[src/rtl/mmu_pkg.sv]
// Shared MMU types: TLB op codes, sequencer states and the mmu TLB-instruction port structs.
package mmu_pkg;

   localparam int TLB_ENTRIES = 16;
   localparam int INDEX_W     = $clog2(TLB_ENTRIES);

   typedef logic [INDEX_W-1:0] tlb_index_t;

   typedef enum logic [1:0] {
      TLBP  = 2'd0,
      TLBR  = 2'd1,
      TLBWI = 2'd2,
      TLBWR = 2'd3
   } tlb_op_t;

   typedef enum logic [1:0] {
      ST_IDLE    = 2'd0,
      ST_ISSUE   = 2'd1,
      ST_CAPTURE = 2'd2,
      ST_COMMIT  = 2'd3
   } tlb_ctrl_state_t;

   typedef struct packed {
      logic [18:0] vpn2;
      logic [4:0]  rsvd;
      logic [7:0]  asid;
   } entry_hi_t;

   typedef struct packed {
      entry_hi_t   entry_hi;
      logic [31:0] entry_lo0;
      logic [31:0] entry_lo1;
      tlb_index_t  index;
      tlb_index_t  random;
      logic        is_tlbwi;
      logic        is_tlbwr;
   } mmu_req_t;

   // index carries the probe result with the P (miss) flag in bit 31
   typedef struct packed {
      logic [31:0] index;
      logic [31:0] entry_hi;
      logic [31:0] entry_lo0;
      logic [31:0] entry_lo1;
   } mmu_resp_t;

endpackage

[src/rtl/tlb_random.sv]
// CP0 Random register: free-running down-counter that wraps to the top entry at Wired.
module tlb_random
   import mmu_pkg::*;
#(
   parameter int TLB_ENTRIES = mmu_pkg::TLB_ENTRIES,
   parameter int INDEX_W     = mmu_pkg::INDEX_W
) (
   input  logic               clk,
   input  logic               reset,
   input  logic               wired_we,
   input  logic [INDEX_W-1:0] cp0_wired,
   output logic [INDEX_W-1:0] random
);

   localparam logic [INDEX_W-1:0] TOP = INDEX_W'(TLB_ENTRIES - 1);

   logic [INDEX_W-1:0] r_random;
   logic               w_wrap;

   // <= rather than == so a Wired raised above Random never lets it slip lower
   assign w_wrap = (r_random <= cp0_wired) || (cp0_wired >= TOP);

   always_ff @(posedge clk) begin
      if (reset) begin
         r_random <= TOP;
      end else if (wired_we) begin
         r_random <= TOP;
      end else if (w_wrap) begin
         r_random <= TOP;
      end else begin
         r_random <= r_random - 1'b1;
      end
   end

   assign random = r_random;

endmodule

[src/rtl/tlb_op_ctrl.sv]
// TLBP/TLBR/TLBWI/TLBWR sequencer: snapshots CP0 operands, drives the mmu port for one
// cycle, registers the probe/read result and commits CP0 writeback plus a refetch request.
module tlb_op_ctrl
   import mmu_pkg::*;
#(
   parameter int TLB_ENTRIES = mmu_pkg::TLB_ENTRIES,
   parameter int INDEX_W     = mmu_pkg::INDEX_W
) (
   input  logic               clk,
   input  logic               reset,
   input  logic               req_valid,
   input  logic [1:0]         req_op,
   output logic               req_ready,
   input  logic               kill,
   input  logic [31:0]        cp0_entry_hi,
   input  logic [31:0]        cp0_entry_lo0,
   input  logic [31:0]        cp0_entry_lo1,
   input  logic [31:0]        cp0_index,
   input  logic [INDEX_W-1:0] cp0_wired,
   input  logic               wired_we,
   output mmu_req_t           mmu_in,
   input  mmu_resp_t          mmu_out,
   output logic [INDEX_W-1:0] random,
   output logic               index_we,
   output logic [31:0]        index_wdata,
   output logic               entry_we,
   output logic [31:0]        entry_hi_wdata,
   output logic [31:0]        entry_lo0_wdata,
   output logic [31:0]        entry_lo1_wdata,
   output logic               done,
   output logic               flush_req,
   output logic               busy
);

   tlb_ctrl_state_t    r_state;
   tlb_ctrl_state_t    w_state_next;
   tlb_op_t            r_op;
   logic [31:0]        r_hi;
   logic [31:0]        r_lo0;
   logic [31:0]        r_lo1;
   logic [INDEX_W-1:0] r_index;
   logic [INDEX_W-1:0] r_random_snap;
   logic [31:0]        r_index_wdata;
   logic [31:0]        r_hi_wdata;
   logic [31:0]        r_lo0_wdata;
   logic [31:0]        r_lo1_wdata;
   logic [INDEX_W-1:0] w_random;
   logic               w_accept;
   logic               w_is_write;
   logic               w_unused;

   tlb_random #(
      .TLB_ENTRIES (TLB_ENTRIES),
      .INDEX_W     (INDEX_W)
   ) u_random (
      .clk       (clk),
      .reset     (reset),
      .wired_we  (wired_we),
      .cp0_wired (cp0_wired),
      .random    (w_random)
   );

   assign w_accept   = (r_state == ST_IDLE) && req_valid && !kill;
   assign w_is_write = (r_op == TLBWI) || (r_op == TLBWR);
   assign w_unused   = ^{cp0_index[31:INDEX_W], mmu_out.index[30:INDEX_W]};

   always_comb begin
      w_state_next = r_state;
      case (r_state)
         ST_IDLE:    if (w_accept) w_state_next = ST_ISSUE;
         ST_ISSUE:   w_state_next = kill ? ST_IDLE : ST_CAPTURE;
         // a write has already reached the TLB, so only reads may still be squashed
         ST_CAPTURE: w_state_next = (kill && !w_is_write) ? ST_IDLE : ST_COMMIT;
         default:    w_state_next = ST_IDLE;
      endcase
   end

   always_ff @(posedge clk) begin
      if (reset) begin
         r_state       <= ST_IDLE;
         r_op          <= TLBP;
         r_hi          <= '0;
         r_lo0         <= '0;
         r_lo1         <= '0;
         r_index       <= '0;
         r_random_snap <= '0;
         r_index_wdata <= '0;
         r_hi_wdata    <= '0;
         r_lo0_wdata   <= '0;
         r_lo1_wdata   <= '0;
      end else begin
         r_state <= w_state_next;
         if (w_accept) begin
            r_op          <= tlb_op_t'(req_op);
            r_hi          <= cp0_entry_hi;
            r_lo0         <= cp0_entry_lo0;
            r_lo1         <= cp0_entry_lo1;
            r_index       <= cp0_index[INDEX_W-1:0];
            r_random_snap <= w_random;
         end
         // mmu_out is only meaningful while ISSUE drives the snapshot; hold it for COMMIT
         if (r_state == ST_ISSUE && !kill) begin
            if (r_op == TLBP) begin
               r_index_wdata <= {mmu_out.index[31], {(31 - INDEX_W){1'b0}},
                                 mmu_out.index[INDEX_W-1:0]};
            end
            if (r_op == TLBR) begin
               r_hi_wdata  <= mmu_out.entry_hi;
               r_lo0_wdata <= mmu_out.entry_lo0;
               r_lo1_wdata <= mmu_out.entry_lo1;
            end
         end
      end
   end

   always_comb begin
      mmu_in               = '0;
      mmu_in.entry_hi.asid = cp0_entry_hi[7:0];
      if (r_state == ST_ISSUE) begin
         mmu_in.entry_hi  = entry_hi_t'(r_hi);
         mmu_in.entry_lo0 = r_lo0;
         mmu_in.entry_lo1 = r_lo1;
         mmu_in.index     = r_index;
         mmu_in.random    = r_random_snap;
         mmu_in.is_tlbwi  = (r_op == TLBWI) && !kill;
         mmu_in.is_tlbwr  = (r_op == TLBWR) && !kill;
      end
   end

   assign req_ready       = (r_state == ST_IDLE);
   assign busy            = (r_state != ST_IDLE);
   assign done            = (r_state == ST_COMMIT);
   assign index_we        = done && (r_op == TLBP);
   assign entry_we        = done && (r_op == TLBR);
   assign flush_req       = done && (r_op != TLBP);
   assign random          = w_random;
   assign index_wdata     = r_index_wdata;
   assign entry_hi_wdata  = r_hi_wdata;
   assign entry_lo0_wdata = r_lo0_wdata;
   assign entry_lo1_wdata = r_lo1_wdata;

endmodule

[config.mk]
export PLATFORM = ihp-sg13g2
export DESIGN_NAME = tlb_op_ctrl
export DESIGN_NICKNAME = d
export VERILOG_FILES = /design/src/rtl/mmu_pkg.sv /design/src/rtl/tlb_random.sv /design/src/rtl/tlb_op_ctrl.sv
export SDC_FILE = /design/constraint.sdc
export NUM_CORES = 1
export LEC_CHECK = 0
export BUFFER_PORTS_ARGS = -buffer_cell sg13g2_buf_2
export CORE_AREA = 18 18 214 217
export CTS_CLUSTER_DIAMETER = 100
export CTS_CLUSTER_SIZE = 4
export DETAILED_ROUTE_END_ITERATION = 8
export DIE_AREA = 0 0 232 235
export PLACE_DENSITY_LB_ADDON = 0.2
export RECOVER_POWER = 100
export SLEW_MARGIN = 25
export SYNTH_ARGS = -nofsm -noshare
export SYNTH_HDL_FRONTEND = slang
export SYNTH_SLANG_ARGS = --single-unit
[constraint.sdc]
create_clock -name clk -period 1.4 [get_ports clk]
set_clock_uncertainty 0.2 [all_clocks]
set_input_delay 0.35 -clock clk [delete_from_list [all_inputs] [get_ports clk]]
set_output_delay 0.35 -clock clk [all_outputs]
set_load 0.005 [all_outputs]
==> summary.txt <==
GRT Util Overall - 14.5%
Pwr Density - 560 nW/um2
floorplan die area - 54500 um2
setup-violating endpoint count in the final report - 313
placed cell count - 1816
highest fanout seen on the critical path - 8
final sum of negative setup slack - -48810 ps
Placer Congestion - 0.610
peak supply drop - 10100 uV
RSZ-0062 raised after global routing - yes
routed wl Metal3 - 29100 um
combined area of all synthesized cells - 18100 um2
synthesized instance count - 1106
Core Region - 38400 um2
remaining design rule violation count - 0
Horiz. Die Dim - 232 um
amount of wire on Metal4 after detailed routing - 8510 um
kind of launch point of the worst setup path - flop
detailed-route wire length per cell - 37.3 um
deepest level of the CTS H-tree - 3
maximum achievable frequency - 0.595 GHz
required time of the worst setup path - 850 ps
final routed wirelength across all metal layers - 78700 um
via count of the first global-routing pass - 11300
Clock Tree Buf Depth - 3
via-per-instance ratio - 6.10
element type at the critical path end - primary output
per-instance average area after synthesis - 16.3 um2
Iteration-0 DRC Markers - 1270
Final Core Density - 88.6%
actual slew at the worst max-slew pin - 341 ps
Pins Over Slew Limit - 0
Boundary Pins - 511
count of antenna-violating nets left after detailed routing - 0
placement-stage worst setup slack - -142 ps
clock tree from TritonCTS - done
Pre-Repair DR Iteration Count - 5
Tap Count - 0
IO buf count - 428
total grt overflow - 0
number of antenna violations at the first check in global routing - 0
area grow syn2layout - 88.1%
Clock Latency Late Sink - 330 ps
number of different library cells in the post-synthesis netlist - 27
number of diodes - 0
arrival time reported for the critical path endpoint - 1130 ps
number of storage elements in the synthesis netlist - 213
failing checks - setup timing
vias after detailed routing - 12900
Fillers - 949
starting density of the core - 47.1%
outcome - finished with violations
Final Cycle Share - 120%
number of max-fanout violations in the final report - 0
most used cells in the layout excluding fill and tap cells - 350 x sg13g2_buf_2, 213 x sg13g2_tiehi, 212 x sg13g2_nand2_2
YS warnings - 1
pin count of the biggest net entering global routing - 9
number of cell rows - 52
fraction of final layout cells with drive strength greater than 1 - 42.9%
Clk pin slew, worst setup/hold paths - 20 ps
Metal2 layer wirelength in the final routing - 41100 um
cts bufs inserted - 63
Maximum Capacitance Violations - 0
Worst Hold Class - primary input to flop
post-synthesis sequential area ratio - 57.7%
Power Total - 0.0191 W
final HPWL from detailed placement - 39200 um
setup ws final - -281 ps
number of endpoints with negative hold slack in the final report - 0
global-route wire length before repair - 90600 um
critical path type - flop to primary output
number of standard cells in the final layout excluding fillers - 2109
die boundary height - 235 um
tightest slew margin relative to the limit - 86.4%
net total in the final layout - 2374
cell at the root of the clock tree - sg13g2_buf_8
commonest non-fill, non-tap cell in the layout - sg13g2_buf_2
Min Clock Period, post-route - 1680 ps
total number of clock tree sinks - 213
cell leakage power - 726 nW
## stage by stage
step                hold WS (ps)  area [um2]
floorplan                   76.6       19800
global placement            79.5       24700
detailed placement          84.6       24700
CTS                        0.427       31200
global route               0.986       34000
finish                      21.2       34000
## cell usage after synthesis (all sizes together)
cell type  number  area, um2
nor4            5       54.4
a221oi          1       14.5
nor2            4       29.0
a21oi         210       1910
nand2         414       3040
tielo           1       7.26
nand4           1       10.9
nor2b           6       58.1
xnor2           1       14.5
and2           99        898
o21ai           3       27.2
inv             7       38.1
dfrbpq        213      10400
tiehi           1       7.26
buf           114       1220
or2             2       18.1
nand2b         10       90.7
xor2            1       14.5
a22oi           2       21.7
mux2            8        145
nor3            3       34.5
## worst paths after layout
| check | cells after the start | slack, ps | end | start |
|---|---|---|---|---|
| setup reg to reg | 10 | -240 | entry_lo1_wdata[27] | r_state[0] |
| hold reg to reg | 2 | 90 | entry_lo0_wdata[14] | entry_lo0_wdata[14] |
| hold / removal | 3 | 20 | entry_hi_wdata[8] | mmu_out[72] |
| setup / recovery | 6 | -280 | mmu_in[70] | r_state[0] |
## final cells by class
cell class	count	area, um2	share of cell area (%)
Timing Repair Buffer	812	11100	32.7
Clock inverter	2	12.7	0.0373
Clock buffer	65	2750	8.09
Tie cell	240	1740	5.12
Inverter	7	41.7	0.123
Multi-Input combinational cell	770	7920	23.3
Sequential cell	213	10400	30.7
## metal layers
metal | global-route usage [%] | vias to the layer above | part of all wire, %
Metal1 | - | 5463 | -
Metal5 | 0 | - | 0.050
Metal4 | 1.26 | 12 | 11
Metal2 | 39.3 | 6396 | 52
Metal3 | 20.1 | 986 | 37
## cells by family (layout without fill, tap and decap cells)
kind of cell	Yosys count	in the layout	share of synthesized area (%)
buf+inv	121	886	6.95
compound gates	216	216	10.9
flops	213	213	57.7
simple gates	544	544	23.4
mux	8	8	0.803
xor+xnor	2	2	0.161
other cells	2	240	0.0803
## registers in the layout, summed over array words and instances (netlist names)
register         cells
r_lo0               32
index_wdata          5
r_random_snap        4
r_lo1               32
entry_hi_wdata      32
r_op                 2
r_index              4
u_random.random      4
r_state              2
r_hi                32
entry_lo0_wdata     32
entry_lo1_wdata     32
## where the power goes
group | internal, W | switching (W)
Combinational | 0.000904 | 0.000751
Sequential | 0.00844 | 0.0000700
Clock | 0.00623 | 0.00266
Total | 0.0156 | 0.00348
## worst max-delay path: stages (launching register included)
cell             delay (ps)
sg13g2_dfrbpq_2         180
sg13g2_nor2b_2          140
sg13g2_buf_8            140
sg13g2_buf_16            90
sg13g2_buf_16            70
sg13g2_and2_1           100
sg13g2_buf_2             90
## what timing repair did
action,CTS,global route
cloned,0,0
endpoints found under the setup margin,116,305
gates resized for setup,79,448
pin swaps,17,96
hold buffers,190,8
setup buffers,13,18
endpoints found under the hold margin,190,8
Power figures use the tool's default switching activity.
